[config.mk]
export PLATFORM = asap7
export DESIGN_NAME = philv_control_fsm_flat
export DESIGN_NICKNAME = d
export VERILOG_FILES = /design/src/rtl/philv_control_fsm_pkg.sv /design/src/rtl/philv_control_fsm_if.sv /design/src/rtl/philv_control_fsm_opcode_class.sv /design/src/rtl/philv_control_fsm.sv /design/src/flat_wrapper.sv
export SDC_FILE = /design/constraint.sdc
export NUM_CORES = 1
export LEC_CHECK = 0
export BUFFER_PORTS_ARGS = -buffer_cell BUFx2_ASAP7_75t_R
export CORE_MARGIN = 1
export CORE_UTILIZATION = 39
export CORNER = TC
export DETAILED_ROUTE_END_ITERATION = 10
export HOLD_SLACK_MARGIN = 12.0
export PLACE_DENSITY = 0.73
export SLEW_MARGIN = 40
export SYNTH_ARGS = -nofsm -noshare
export SYNTH_HDL_FRONTEND = slang
export SYNTH_SLANG_ARGS = --single-unit
[constraint.sdc]
# times in ps, capacitances in fF
create_clock -name clk -period 200 [get_ports clk]
set_input_delay 20 -clock clk [delete_from_list [all_inputs] [get_ports clk]]
set_output_delay 20 -clock clk [all_outputs]
set_load 10 [all_outputs]
[src/rtl/philv_control_fsm_pkg.sv]
// Shared encodings for the Philosophy-V multi-cycle control path: states, RV32I opcodes
// and the mux-select codes also used by the datapath and alu_decoder.
package philv_control_fsm_pkg;

   typedef enum logic [2:0] {
      ST_FETCH  = 3'd0,
      ST_DECODE = 3'd1,
      ST_EXEC   = 3'd2,
      ST_MEM    = 3'd3,
      ST_WB     = 3'd4,
      ST_HALT   = 3'd5
   } state_t;

   localparam logic [6:0] OP_R      = 7'b0110011;
   localparam logic [6:0] OP_I      = 7'b0010011;
   localparam logic [6:0] OP_LOAD   = 7'b0000011;
   localparam logic [6:0] OP_STORE  = 7'b0100011;
   localparam logic [6:0] OP_BRANCH = 7'b1100011;
   localparam logic [6:0] OP_JAL    = 7'b1101111;

   localparam logic [1:0] PC_PLUS4  = 2'd0;
   localparam logic [1:0] PC_BRANCH = 2'd1;
   localparam logic [1:0] PC_JAL    = 2'd2;

   localparam logic [1:0] SRCB_RS2  = 2'd0;
   localparam logic [1:0] SRCB_IIMM = 2'd1;
   localparam logic [1:0] SRCB_SIMM = 2'd2;

   localparam logic [1:0] ALUOP_ADD   = 2'd0;
   localparam logic [1:0] ALUOP_SUB   = 2'd1;
   localparam logic [1:0] ALUOP_FUNCT = 2'd2;

   localparam logic [1:0] WB_ALU = 2'd0;
   localparam logic [1:0] WB_MEM = 2'd1;
   localparam logic [1:0] WB_PC4 = 2'd2;

   typedef struct packed {
      logic legal;
      logic is_r;
      logic is_i;
      logic is_load;
      logic is_store;
      logic is_branch;
      logic is_jal;
   } op_class_t;

endpackage

[src/rtl/philv_control_fsm_if.sv]
// Control bundle between the sequencer (master) and the datapath (slave).
// PHILV_CTRL_PERF_EN adds the cycle_cnt / instret performance counters.
interface philv_control_fsm_if;
   logic [6:0] opcode;
   logic [2:0] funct3;
   logic       alu_zero;
   logic       mem_ready;
   logic       mem_req;
   logic       mem_wr_ena;
   logic       mem_addr_sel;
   logic       ir_ena;
   logic       pc_ena;
   logic [1:0] pc_src;
   logic [1:0] alu_src_b;
   logic [1:0] alu_op;
   logic       reg_wr_ena;
   logic [1:0] wb_src;
   logic       halted;
   logic       bus_err;
   logic [2:0] state;
`ifdef PHILV_CTRL_PERF_EN
   logic [31:0] cycle_cnt;
   logic [31:0] instret;
`endif

   modport master (
      input  opcode, funct3, alu_zero, mem_ready,
      output mem_req, mem_wr_ena, mem_addr_sel, ir_ena, pc_ena, pc_src,
             alu_src_b, alu_op, reg_wr_ena, wb_src, halted, bus_err, state
`ifdef PHILV_CTRL_PERF_EN
      , output cycle_cnt, instret
`endif
   );

   modport slave (
      output opcode, funct3, alu_zero, mem_ready,
      input  mem_req, mem_wr_ena, mem_addr_sel, ir_ena, pc_ena, pc_src,
             alu_src_b, alu_op, reg_wr_ena, wb_src, halted, bus_err, state
`ifdef PHILV_CTRL_PERF_EN
      , input cycle_cnt, instret
`endif
   );
endinterface

[src/rtl/philv_control_fsm_opcode_class.sv]
// Combinational RV32I opcode classifier used by the control sequencer.
import philv_control_fsm_pkg::*;

module philv_opcode_class (
   input  logic [6:0] opcode,
   output op_class_t  cls
);

   always_comb begin
      cls = '0;
      case (opcode)
         OP_R:      cls.is_r      = 1'b1;
         OP_I:      cls.is_i      = 1'b1;
         OP_LOAD:   cls.is_load   = 1'b1;
         OP_STORE:  cls.is_store  = 1'b1;
         OP_BRANCH: cls.is_branch = 1'b1;
         OP_JAL:    cls.is_jal    = 1'b1;
         default:   ;
      endcase
      cls.legal = cls.is_r | cls.is_i | cls.is_load | cls.is_store | cls.is_branch | cls.is_jal;
   end

endmodule

[src/rtl/philv_control_fsm.sv]
// Multi-cycle FETCH/DECODE/EXEC/MEM/WB sequencer for the Philosophy-V core with optional
// memory timeout; PHILV_CTRL_PERF_EN adds cycle_cnt and instret counters.
import philv_control_fsm_pkg::*;

module philv_control_fsm #(
   parameter int MEM_TIMEOUT = 0,
   parameter int TO_WIDTH    = 8
) (
   input  logic                 clk,
   input  logic                 rst,
   philv_control_fsm_if.master  bus
);

   state_t              state_q, state_d;
   logic [TO_WIDTH-1:0] to_cnt;
   logic                bus_err_q, bus_err_d;
   logic                mem_phase, timeout_hit;
   op_class_t           cls;

   philv_opcode_class u_class (
      .opcode (bus.opcode),
      .cls    (cls)
   );

   assign mem_phase   = (state_q == ST_FETCH) || (state_q == ST_MEM);
   assign timeout_hit = (MEM_TIMEOUT != 0) && mem_phase && !bus.mem_ready &&
                        (to_cnt == TO_WIDTH'(MEM_TIMEOUT));

   always_ff @(posedge clk or posedge rst) begin
      if (rst) begin
         state_q   <= ST_FETCH;
         to_cnt    <= '0;
         bus_err_q <= 1'b0;
      end else begin
         state_q   <= state_d;
         bus_err_q <= bus_err_d;
         if ((MEM_TIMEOUT != 0) && mem_phase && !bus.mem_ready && !timeout_hit)
            to_cnt <= to_cnt + TO_WIDTH'(1);
         else
            to_cnt <= '0;
      end
   end

   always_comb begin
      state_d          = state_q;
      bus_err_d        = bus_err_q | timeout_hit;
      bus.mem_req      = 1'b0;
      bus.mem_wr_ena   = 1'b0;
      bus.mem_addr_sel = 1'b0;
      bus.ir_ena       = 1'b0;
      bus.pc_ena       = 1'b0;
      bus.pc_src       = PC_PLUS4;
      bus.alu_src_b    = SRCB_RS2;
      bus.alu_op       = ALUOP_ADD;
      bus.reg_wr_ena   = 1'b0;
      bus.wb_src       = WB_ALU;
      bus.halted       = 1'b0;
      bus.bus_err      = bus_err_q;
      bus.state        = state_q;
      case (state_q)
         ST_FETCH: begin
            bus.mem_req = 1'b1;
            if (bus.mem_ready) begin
               bus.ir_ena = 1'b1;
               bus.pc_ena = 1'b1;
               state_d    = ST_DECODE;
            end else if (timeout_hit) begin
               state_d = ST_HALT;
            end
         end
         ST_DECODE: state_d = cls.legal ? ST_EXEC : ST_HALT;
         ST_EXEC: begin
            state_d = ST_HALT;
            if (cls.is_r || cls.is_i) begin
               bus.alu_op    = ALUOP_FUNCT;
               bus.alu_src_b = cls.is_i ? SRCB_IIMM : SRCB_RS2;
               state_d       = ST_WB;
            end else if (cls.is_load || cls.is_store) begin
               bus.alu_src_b = cls.is_store ? SRCB_SIMM : SRCB_IIMM;
               state_d       = ST_MEM;
            end else if (cls.is_branch) begin
               bus.alu_op = ALUOP_SUB;
               bus.pc_ena = bus.alu_zero ^ bus.funct3[0];
               bus.pc_src = PC_BRANCH;
               state_d    = ST_FETCH;
            end else if (cls.is_jal) begin
               bus.pc_ena     = 1'b1;
               bus.pc_src     = PC_JAL;
               bus.reg_wr_ena = 1'b1;
               bus.wb_src     = WB_PC4;
               state_d        = ST_FETCH;
            end
         end
         ST_MEM: begin
            bus.mem_req      = 1'b1;
            bus.mem_addr_sel = 1'b1;
            bus.mem_wr_ena   = cls.is_store;
            if (bus.mem_ready)
               state_d = cls.is_load ? ST_WB : ST_FETCH;
            else if (timeout_hit)
               state_d = ST_HALT;
         end
         ST_WB: begin
            bus.reg_wr_ena = 1'b1;
            bus.wb_src     = cls.is_load ? WB_MEM : WB_ALU;
            state_d        = ST_FETCH;
         end
         ST_HALT: bus.halted = 1'b1;
         default: state_d = ST_HALT;
      endcase
      // Reset parks the FSM in FETCH; any request it would present is suppressed.
      if (rst) begin
         bus.mem_req = 1'b0;
         bus.ir_ena  = 1'b0;
         bus.pc_ena  = 1'b0;
      end
   end

`ifdef PHILV_CTRL_PERF_EN
   logic [31:0] cycle_cnt_q, instret_q;

   always_ff @(posedge clk or posedge rst) begin
      if (rst) begin
         cycle_cnt_q <= '0;
         instret_q   <= '0;
      end else begin
         if (state_q != ST_HALT)
            cycle_cnt_q <= cycle_cnt_q + 32'd1;
         if ((state_d == ST_FETCH) &&
             ((state_q == ST_EXEC) || (state_q == ST_MEM) || (state_q == ST_WB)))
            instret_q <= instret_q + 32'd1;
      end
   end

   assign bus.cycle_cnt = cycle_cnt_q;
   assign bus.instret   = instret_q;
`endif

endmodule
[src/flat_wrapper.sv]
// flat-port wrapper written by rule: the top's interface ports become plain ports
module philv_control_fsm_flat 
#(
   parameter int MEM_TIMEOUT = 0,
   parameter int TO_WIDTH    = 8
)
  (clk, rst, bus_opcode, bus_funct3, bus_alu_zero, bus_mem_ready, bus_mem_req, bus_mem_wr_ena, bus_mem_addr_sel, bus_ir_ena, bus_pc_ena, bus_pc_src, bus_alu_src_b, bus_alu_op, bus_reg_wr_ena, bus_wb_src, bus_halted, bus_bus_err, bus_state);
  philv_control_fsm_if bus_i ();
  input  logic clk;
  input  logic rst;
  input wire logic [$bits(bus_i.opcode)-1:0] bus_opcode;
  input wire logic [$bits(bus_i.funct3)-1:0] bus_funct3;
  input wire logic [$bits(bus_i.alu_zero)-1:0] bus_alu_zero;
  input wire logic [$bits(bus_i.mem_ready)-1:0] bus_mem_ready;
  output wire logic [$bits(bus_i.mem_req)-1:0] bus_mem_req;
  output wire logic [$bits(bus_i.mem_wr_ena)-1:0] bus_mem_wr_ena;
  output wire logic [$bits(bus_i.mem_addr_sel)-1:0] bus_mem_addr_sel;
  output wire logic [$bits(bus_i.ir_ena)-1:0] bus_ir_ena;
  output wire logic [$bits(bus_i.pc_ena)-1:0] bus_pc_ena;
  output wire logic [$bits(bus_i.pc_src)-1:0] bus_pc_src;
  output wire logic [$bits(bus_i.alu_src_b)-1:0] bus_alu_src_b;
  output wire logic [$bits(bus_i.alu_op)-1:0] bus_alu_op;
  output wire logic [$bits(bus_i.reg_wr_ena)-1:0] bus_reg_wr_ena;
  output wire logic [$bits(bus_i.wb_src)-1:0] bus_wb_src;
  output wire logic [$bits(bus_i.halted)-1:0] bus_halted;
  output wire logic [$bits(bus_i.bus_err)-1:0] bus_bus_err;
  output wire logic [$bits(bus_i.state)-1:0] bus_state;
  assign bus_i.opcode = bus_opcode;
  assign bus_i.funct3 = bus_funct3;
  assign bus_i.alu_zero = bus_alu_zero;
  assign bus_i.mem_ready = bus_mem_ready;
  assign bus_mem_req = bus_i.mem_req;
  assign bus_mem_wr_ena = bus_i.mem_wr_ena;
  assign bus_mem_addr_sel = bus_i.mem_addr_sel;
  assign bus_ir_ena = bus_i.ir_ena;
  assign bus_pc_ena = bus_i.pc_ena;
  assign bus_pc_src = bus_i.pc_src;
  assign bus_alu_src_b = bus_i.alu_src_b;
  assign bus_alu_op = bus_i.alu_op;
  assign bus_reg_wr_ena = bus_i.reg_wr_ena;
  assign bus_wb_src = bus_i.wb_src;
  assign bus_halted = bus_i.halted;
  assign bus_bus_err = bus_i.bus_err;
  assign bus_state = bus_i.state;
  philv_control_fsm #(.MEM_TIMEOUT(MEM_TIMEOUT), .TO_WIDTH(TO_WIDTH)) u_core (.clk(clk), .rst(rst), .bus(bus_i));
endmodule
==> reports/results.tsv, run 1 <==
stage	metric	value	unit
status	status	did not finish	
logic_synthesis	synth warn	1	
logic_synthesis	adder-cell area share of the yosys netlist	0	%
logic_synthesis	Mapped Area	7.07	um^2
clocking	Clock Tree Buf Depth	2	
logic_synthesis	post-synthesis compound-gate area fraction	22.7	%
logic_synthesis	largest family of logic cells by synthesized area	simple AND/OR/NAND/NOR gates	
sta	Worst EP kind	primary output	
floorplan	Initial Utilization	41.5	%
floorplan	Cell Rows	15	
logic_synthesis	XOR/XNOR share of the synthesized area	2.27	%
logic_synthesis	ys flop type	DFFASRHQNx1	
placed_design	dpl hpwl	177	um
clocking	H-tree levels	1	
logic_synthesis	syn_area_per_cell	0.106	um^2
logic_synthesis	post-synthesis simple-gate area fraction	44.5	%
clocking	Num CTS Buffers	3	
logic_synthesis	post-synthesis cell count	67	
status	Failed at	global routing	
clocking	Clock Sinks	3	
clocking	Root Driver	BUFx2	
placed_design	IO Port Bufs	29	
logic_synthesis	Yosys cell types	29	
logic_synthesis	Synth Register Bits	3	
logic_synthesis	ys async rst share	100	%
floorplan	die width	6.26	um
floorplan	Die Y	6.26	um
placed_design	GPL Wtd Cong	0.507	
sta	worst setup endpoint GRT	bus_pc_ena	
logic_synthesis	post-synthesis sequential area ratio	16.1	%
grt	largest net degree at the start of global routing	9	
status	Error	[ERROR DPL-0038] Utilization greater than 100%, impossible to legalize	
floorplan	Ports	33	
-- logic make-up after synthesis --
logic type      count (synthesis)
simple gates                   32
compound gates                 15
buf+inv                        14
flops                           3
other cells                     2
xor+xnor                        1
-- synthesized netlist by cell type, types with 2 or more instances --
cell type | count | area, um^2
AND2x2 | 4 | 0.350
AND3x1 | 10 | 0.875
AND4x1 | 4 | 0.408
AND5x1 | 3 | 0.350
AO21x1 | 9 | 0.787
BUFx2 | 4 | 0.292
DFFASRHQNx1 | 3 | 1.14
INVx1 | 5 | 0.219
NOR2x1 | 3 | 0.262
OA22x2 | 2 | 0.292
OR3x1 | 2 | 0.175
-- metrics by stage --
stage / area (um^2) / worst slack (ps) / TNS, ps / utilization, % / std cells
after floorplan: 8.02 / -40.4 / -275 / - / 69
after global placement: 12.3 / -31.4 / -338 / 72.3 / 142
after detailed placement: 12.3 / -32.6 / -341 / 72.3 / 142
after CTS: 16.0 / -51.4 / -703 / 93.7 / 154
-- repair_timing --
item,CTS
hold buffers,1
hold endpoints to repair,3
gates cloned,0
setup endpoints to repair,19
setup buffers,7
resized for setup,70
pin swaps,12
==> run 2, diff against run 1 <==
- CORE_AREA: unset -> 1 1 9.1 9.3
- CORE_MARGIN: 1 -> unset
- CORE_UTILIZATION: 39 -> unset
- DIE_AREA: unset -> 0 0 10.1 10.3
- HOLD_SLACK_MARGIN: 12.0 -> unset
- PLACE_DENSITY: 0.73 -> unset
- PLACE_DENSITY_LB_ADDON: unset -> 0.15
- clock period: 200 -> 260 ps (I/O delays scaled with it)
==> run 2 against run 1 <==
The run now ends clean. Synthesized area is the same. Synthesized cell count is the same.
==> reports/results.tsv, run 2 <==
stage	metric	value	unit	change
status	status	completed		was did not finish
layout	post-route non-filler standard cell count	172		
grt	first-pass GRT wire length	405	um	
logic_synthesis	ys flop type	DFFASRHQNx1		unchanged
floorplan	Initial Utilization	10.8	%	was 41.5%
worst_setup_path	CP Launch Point	u_core.bus.state[1]$_DFFE_PP0P_		
layout	proportion of layout cells with a drive suffix above 1	63.4	%	
route	DR WL/cell	1.48	um	
floorplan	Cell Rows	30		was 15
clocking	Clock Tree Buf Depth	2		unchanged
grt	largest net degree at the start of global routing	8		
worst_setup_path	WS Path Type	register to output port		
placed_design	IO Port Bufs	29		unchanged
layout	commonest non-fill, non-tap cell in the layout	BUFx2		
layout	commonest cells after routing, fill and taps aside	21 x BUFx2, 16 x BUFx3, 11 x BUFx6f, 8 x AO21x1, 7 x AND3x1		
clocking	clock transition at the registers of the reported paths	10	ps	
power	Power Dens Cells	3200	nW/um^2	
logic_synthesis	most common cell in the netlist	AND3x1		unchanged
worst_setup_path	Crit-path slowest cell	DFFASRHQNx1		
logic_synthesis	Mapped Area	7.07	um^2	unchanged
logic_synthesis	Yosys cell types	29		unchanged
grt	grt M3 use	5.71	%	
route	Total Routed Length	254	um	
layout	# nets final	127		
floorplan	Die Y	10.3	um	was 6.26 um
sta	final hold vios	0		
route	DRT antenna net count	0		
route	vias per inst	4.66		
worst_setup_path	Arr. time, crit path	233	ps	
route	via count	801		
layout	Finished Core Util	20.8	%	
sta	achievable frequency	3860	MHz	
sta	final setup violation count	0		
sta	Final Cycle Share	99.5	%	
logic_synthesis	post-synthesis cell count	67		unchanged
worst_setup_path	Critical Path End Type	output port		
floorplan	die width	10.1	um	was 6.26 um
route	# DRC	0		
clocking	Clock Sinks	3		unchanged
sta	Worst Max-Slew Pin Slew	56.1	ps	
logic_synthesis	Synth Register Bits	3		unchanged
power	Leak	16.7	nW	
worst_setup_path	sequence of cells on the critical path	INVx4 -> AND3x4 -> AND3x1 -> AO21x2 -> BUFx6f		
grt	grt total ovfl	0		
worst_setup_path	required time at the worst-slack endpoint	234	ps	
clocking	H-tree levels	1		unchanged
floorplan	Ports	33		unchanged
power	Final Power	0.0433	mW	
logic_synthesis	ys async rst share	100	%	unchanged
min_path	Hold Path Class	input port to async pin		
clocking	Num CTS Buffers	3		unchanged
clocking	CTS Hold Bufs	0		was 1
sta	Rel. slew slack	82.5	%	
route	drt first-iter violations	15		
clocking	Clock Latency Late Sink	34	ps	
worst_setup_path	crit-path max FO	4		
floorplan	Core Area	65.2	um^2	
run	max-cap viol count	0		
grt	GRT Overall Usage	3.07	%	
layout	# diodes	0		
worst_setup_path	Worst R2R Start	u_core.bus.state[1]$_DFFE_PP0P_		
logic_synthesis	Synth area leader	DFFASRHQNx1		unchanged
placed_design	Post-Place Cells	157		was 142
grt	GR Util M2	6.55	%	
logic_synthesis	Synth top area share	16.1	%	unchanged
clocking	Root Driver	BUFx2		unchanged
floorplan	Die Area	104	um^2	
grt	M4 Track Usage GR	1.59	%	
worst_setup_path	startpoint types	register		
grt	global route hottest layer	M2		
sta	fin crit period	259	ps	
worst_setup_path	delay-heaviest family, CP	flip-flops		
sta	RSZ-0062 raised after global routing	yes		
grt	vias in the first global route	844		
worst_setup_path	delay of the slowest critical-path stage	76	ps	
placed_design	GPL Wtd Cong	0.487		was 0.507
logic_synthesis	Post-synth top cells	10 x AND3x1, 9 x AO21x1, 5 x INVx1		unchanged
logic_synthesis	largest cells by area after synthesis	DFFASRHQNx1 16%, AND3x1 12%, AO21x1 11%, AND4x1 5.8%, AND2x2 4.9%		unchanged
layout	Largest register FFs	3		
power	peak supply drop	423	uV	
sta	Fin Clk Skew	1.27	ps	
clocking	TritonCTS clock tree	done		
logic_synthesis	synth warn	1		unchanged
sta	Slew Viols, Final	0		
layout	P&R area growth vs syn	91.3	%	
logic_synthesis	post-synthesis sequential area ratio	16.1	%	unchanged
placed_design	dpl hpwl	208	um	was 177 um
worst_setup_path	worst path bufs/invs	2		
logic_synthesis	syn_area_per_cell	0.106	um^2	unchanged
route	DRT Pass-1 Iters	3		
-- run 2: kinds of logic (layout without fill, tap and decap cells) --
family / count (synthesis) / in the layout / synth area share, %
buffers and inverters: 14 / 57 / 13.2
DFF: 3 / 3 / 16.1
xor gates and xnor gates: 1 / 1 / 2.27
AOI/OAI and AO/OA: 15 / 15 / 22.7
and+or+nand+nor: 32 / 32 / 44.5
other: 2 / 4 / 1.24
-- run 2: path summary, 6_finish.rpt --
path,to,slack [ps],depth (start not counted)
worst max-delay path,bus_pc_ena,1,5
worst min-delay path,u_core.bus.state[2]$_DFFE_PP0P_,2,2
worst max register to register,u_core.bus.state[2]$_DFFE_PP0P_,15,7
worst min register to register,u_core.bus.state[0]$_DFFE_PP0P_,110,3
max in group asynchronous,u_core.bus.state[0]$_DFFE_PP0P_,244,2
min in group clk,u_core.bus.state[0]$_DFFE_PP0P_,25,2
-- run 2: metal layers --
metal,vias to the layer above,wire length [um]
M1,327,-
M2,416,106
M3,44,114
M4,14,22
M5,0,10
M6,0,0
M7,-,0
-- run 2: worst register-to-register path: stages (launching register included) --
cell	delay, ps
DFFASRHQNx1	75
INVx4	15
BUFx3	20
BUFx3	18
AO221x1	30
AO21x1	23
NAND3x1	21
OA22x2	27
-- run 2: repair_timing --
item | CTS | global route
setup buffers | 10 | 2
setup endpoints to repair | 13 | 11
pin swaps | 1 | 1
gates cloned | 0 | 0
hold endpoints to repair | 0 | 0
gates resized for setup | 33 | 4
-- run 2: per-stage QoR --
step | setup TNS [ps] | worst slack, ps | cell area, um^2 | hold WS [ps]
after floorplan | -7.36 | -7.36 | 7.52 | 14.0
after global placement | 0 | 8.47 | 11.3 | 37.6
after detailed placement | 0 | 11.8 | 11.3 | 37.9
after CTS | -7.87 | -4.28 | 13.3 | 1.59
after global routing | -27.2 | -7.66 | 13.5 | 3.90
final | 0 | 1.21 | 13.5 | 2.05
-- run 2: layout make-up --
type | count | area (um^2)
well taps | 60 | 1.75
multi-input cells | 48 | 5.37
flip-flops and latches | 3 | 1.14
clock buffers | 4 | 0.292
fillers | 313 | 51.6
tie cells | 4 | 0.175
inverters | 8 | 0.452
repair buffers | 45 | 4.36
-- run 2: report_power, final --
group	total [mW]	switching, mW	internal, mW
Clock	0.0224	0.00710	0.0153
Sequential	0.0103	0	0.0103
Combinational	0.0106	0.00632	0.00424
No activity file was read; power rests on OpenSTA's default activity.
==> run 3, diff against run 2 <==
==> constraint.sdc (replaced) <==
# times in ps, capacitances in fF
create_clock -name clk -period 260 [get_ports clk]
set_input_delay 13 -clock clk [delete_from_list [all_inputs] [get_ports clk]]
set_output_delay 13 -clock clk [all_outputs]
set_load 10 [all_outputs]
==> run 3 against run 2 <==
Setup slack gained 8.3 ps. Fmax rose by 3.3%. Non-clock buffer count decreased by 8. Sequential cell count did not move. Routed wire length down 5.9%. Clock skew shrank 0.19 ps. Critical path type unchanged. Critical endpoint is now bus_mem_wr_ena. Largest cell class unchanged.
==> reports/results.tsv, run 3 (synthesis results as in run 2) <==
stage	metric	value	unit	change
grt	global route hottest layer	M2		unchanged
power	Leak	12.3	nW	was 16.7 nW
placed_design	IO Port Bufs	29		unchanged
grt	vias in the first global route	751		was 844
floorplan	Initial Utilization	10.8	%	unchanged
route	# DRC	0		unchanged
sta	Fin Clk Skew	1.08	ps	was 1.27 ps
clocking	Clock Tree Buf Depth	2		unchanged
floorplan	Die Area	104	um^2	unchanged
floorplan	Die Y	10.3	um	unchanged
sta	final setup violation count	0		unchanged
clocking	TritonCTS clock tree	done		unchanged
sta	hold_ws	7.29	ps	was 2.05 ps
layout	P&R area growth vs syn	70.5	%	was 91.3%
route	via count	773		was 801
sta	Final WS setup	9.54	ps	was 1.21 ps
clocking	Clock Latency Late Sink	34	ps	about the same
worst_setup_path	Crit-path slowest cell	DFFASRHQNx1		unchanged
grt	grt total ovfl	0		unchanged
worst_setup_path	delay of the slowest critical-path stage	69	ps	was 76 ps
power	Power Dens Cells	3600	nW/um^2	was 3200 nW/um^2
sta	Worst Max-Slew Pin Slew	52.1	ps	was 56.1 ps
layout	commonest non-fill, non-tap cell in the layout	BUFx2		unchanged
power	peak supply drop	614	uV	was 423 uV
worst_setup_path	required time at the worst-slack endpoint	247	ps	was 234 ps
placed_design	pre-CTS worst setup slack	16.9	ps	was 11.8 ps
floorplan	die width	10.1	um	unchanged
grt	M4 Track Usage GR	1.47	%	was 1.59%
grt	largest net degree at the start of global routing	10		was 8
placed_design	Post-Place Cells	155		was 157
worst_setup_path	worst path bufs/invs	3		was 2
min_path	Hold Path Class	input port to async pin		unchanged
layout	proportion of layout cells with a drive suffix above 1	59.6	%	was 63.4%
sta	Final Cycle Share	96.3	%	was 99.5%
worst_setup_path	WS Path Type	register to output port		unchanged
worst_setup_path	sequence of cells on the critical path	INVx4 -> BUFx3 -> AND3x2 -> AND3x2 -> BUFx3		was INVx4 -> AND3x4 -> AND3x1 -> AO21x2 -> BUFx6f
sta	achievable frequency	3990	MHz	was 3860 MHz
worst_setup_path	Critical Path End Type	output port		unchanged
grt	GRT Overall Usage	2.99	%	was 3.07%
clocking	Clock Sinks	3		unchanged
sta	RSZ-0062 raised after global routing	no		was yes
sta	fin crit period	250	ps	was 259 ps
worst_setup_path	delay-heaviest family, CP	flip-flops		unchanged
layout	Largest register FFs	3		unchanged
route	vias per inst	4.71		was 4.66
worst_setup_path	Arr. time, crit path	237	ps	was 233 ps
status	status	completed		unchanged
floorplan	Ports	33		unchanged
route	DRT antenna net count	0		unchanged
layout	commonest cells after routing, fill and taps aside	31 x BUFx2, 9 x AO21x1, 8 x BUFx3, 7 x AND3x1		was 21 x BUFx2, 16 x BUFx3, 11 x BUFx6f, 8 x AO21x1, 7 x AND3x1
floorplan	Core Area	65.2	um^2	unchanged
floorplan	Cell Rows	30		unchanged
route	Total Routed Length	239	um	was 254 um
worst_setup_path	startpoint types	register		unchanged
clocking	Num CTS Buffers	3		unchanged
grt	GR Util M2	6.66	%	was 6.55%
clocking	Root Driver	BUFx2		unchanged
sta	Rel. slew slack	83.7	%	was 82.5%
route	DRT Pass-1 Iters	2		was 3
placed_design	GPL Wtd Cong	0.500		was 0.487
placed_design	dpl hpwl	206	um	was 208 um
grt	first-pass GRT wire length	389	um	was 405 um
layout	# nets final	119		was 127
run	max-cap viol count	0		unchanged
route	DR WL/cell	1.46	um	was 1.48 um
sta	Slew Viols, Final	0		unchanged
layout	# diodes	0		unchanged
grt	grt M3 use	5.18	%	was 5.71%
layout	post-route non-filler standard cell count	164		was 172
sta	final hold vios	0		unchanged
clocking	clock transition at the registers of the reported paths	9	ps	was 10 ps
route	drt first-iter violations	12		was 15
worst_setup_path	crit-path max FO	6		was 4
layout	fill cell count	306		was 313
clocking	H-tree levels	1		unchanged
-- run 3: cell count changes in the layout (fill, tap and decap cells not counted) --
cell,delta
AND2x2,+1
AND2x4,-1
AO21x1,+1
AO21x2,-1
BUFx2,+10
BUFx3,-8
BUFx4f,-1
BUFx6f,-9
-- run 3: per-layer routing --
metal	routed length (um)	share of wire (%)
M2	99	41
M3	103	43
M4	23	9.6
M5	12	5.0
M6	0	0
M7	0	0
-- run 3: worst paths after layout --
kind / slack, ps / end / cells past startpoint / startpoint
max in group asynchronous: 239 / u_core.bus.state[1]$_DFFE_PP0P_ / 3 / rst
min in group clk: 11 / u_core.bus.state[0]$_DFFE_PP0P_ / 2 / bus_mem_ready
worst max-delay path: 10 / bus_mem_wr_ena / 5 / u_core.bus.state[1]$_DFFE_PP0P_
worst min register to register: 101 / u_core.bus.state[0]$_DFFE_PP0P_ / 3 / u_core.bus.state[2]$_DFFE_PP0P_
worst max register to register: 18 / u_core.bus.state[2]$_DFFE_PP0P_ / 6 / u_core.bus.state[1]$_DFFE_PP0P_
worst min-delay path: 7 / u_core.bus.state[2]$_DFFE_PP0P_ / 3 / rst
-- run 3: worst min-delay path: cells and delay by family --
family | cells | cell delay (ps)
buf+inv | 3 | 55
-- run 3: cell type report --
type / instances / area [um^2] / share of cell area, %
Tie cell: 4 / 0.175 / 1.45
Clock buffer: 4 / 0.292 / 2.42
Tap cell: 60 / 1.75 / 14.5
Timing Repair Buffer: 37 / 2.96 / 24.5
Inverter: 8 / 0.452 / 3.75
Multi-Input combinational cell: 48 / 5.29 / 43.9
Sequential cell: 3 / 1.14 / 9.43
-- run 3: report_power, final --
| group | switching, mW | internal, mW | total [mW] | leakage, nW |
|---|---|---|---|---|
| Sequential | 0 | 0.0103 | 0.0103 | 0.555 |
| Combinational | 0.00632 | 0.00440 | 0.0107 | 11.4 |
| Clock | 0.00708 | 0.0153 | 0.0224 | 0.273 |
| Total | 0.0134 | 0.0300 | 0.0434 | 12.3 |
-- run 3: per-stage QoR --
step	util (%)	TNS [ps]	instance area, um^2	total power, mW
2_1_floorplan	-	-4.98	7.44	0.0160
3_3_place_gp	17.0	0	11.1	0.0210
3_5_place_dp	17.0	0	11.1	0.0210
4_1_cts	18.4	0	12.0	0.0438
5_1_grt	18.5	0	12.1	0.0460
6_report	18.5	0	12.1	0.0434
-- run 3: timing repair --
| action | CTS | global route |
|---|---|---|
| setup buffers | 4 | 0 |
| setup endpoints to repair | 9 | 3 |
| gates resized for setup | 5 | 3 |
| hold buffers | 1 | 0 |
| pin swaps | 0 | 0 |
| hold endpoints to repair | 3 | 0 |
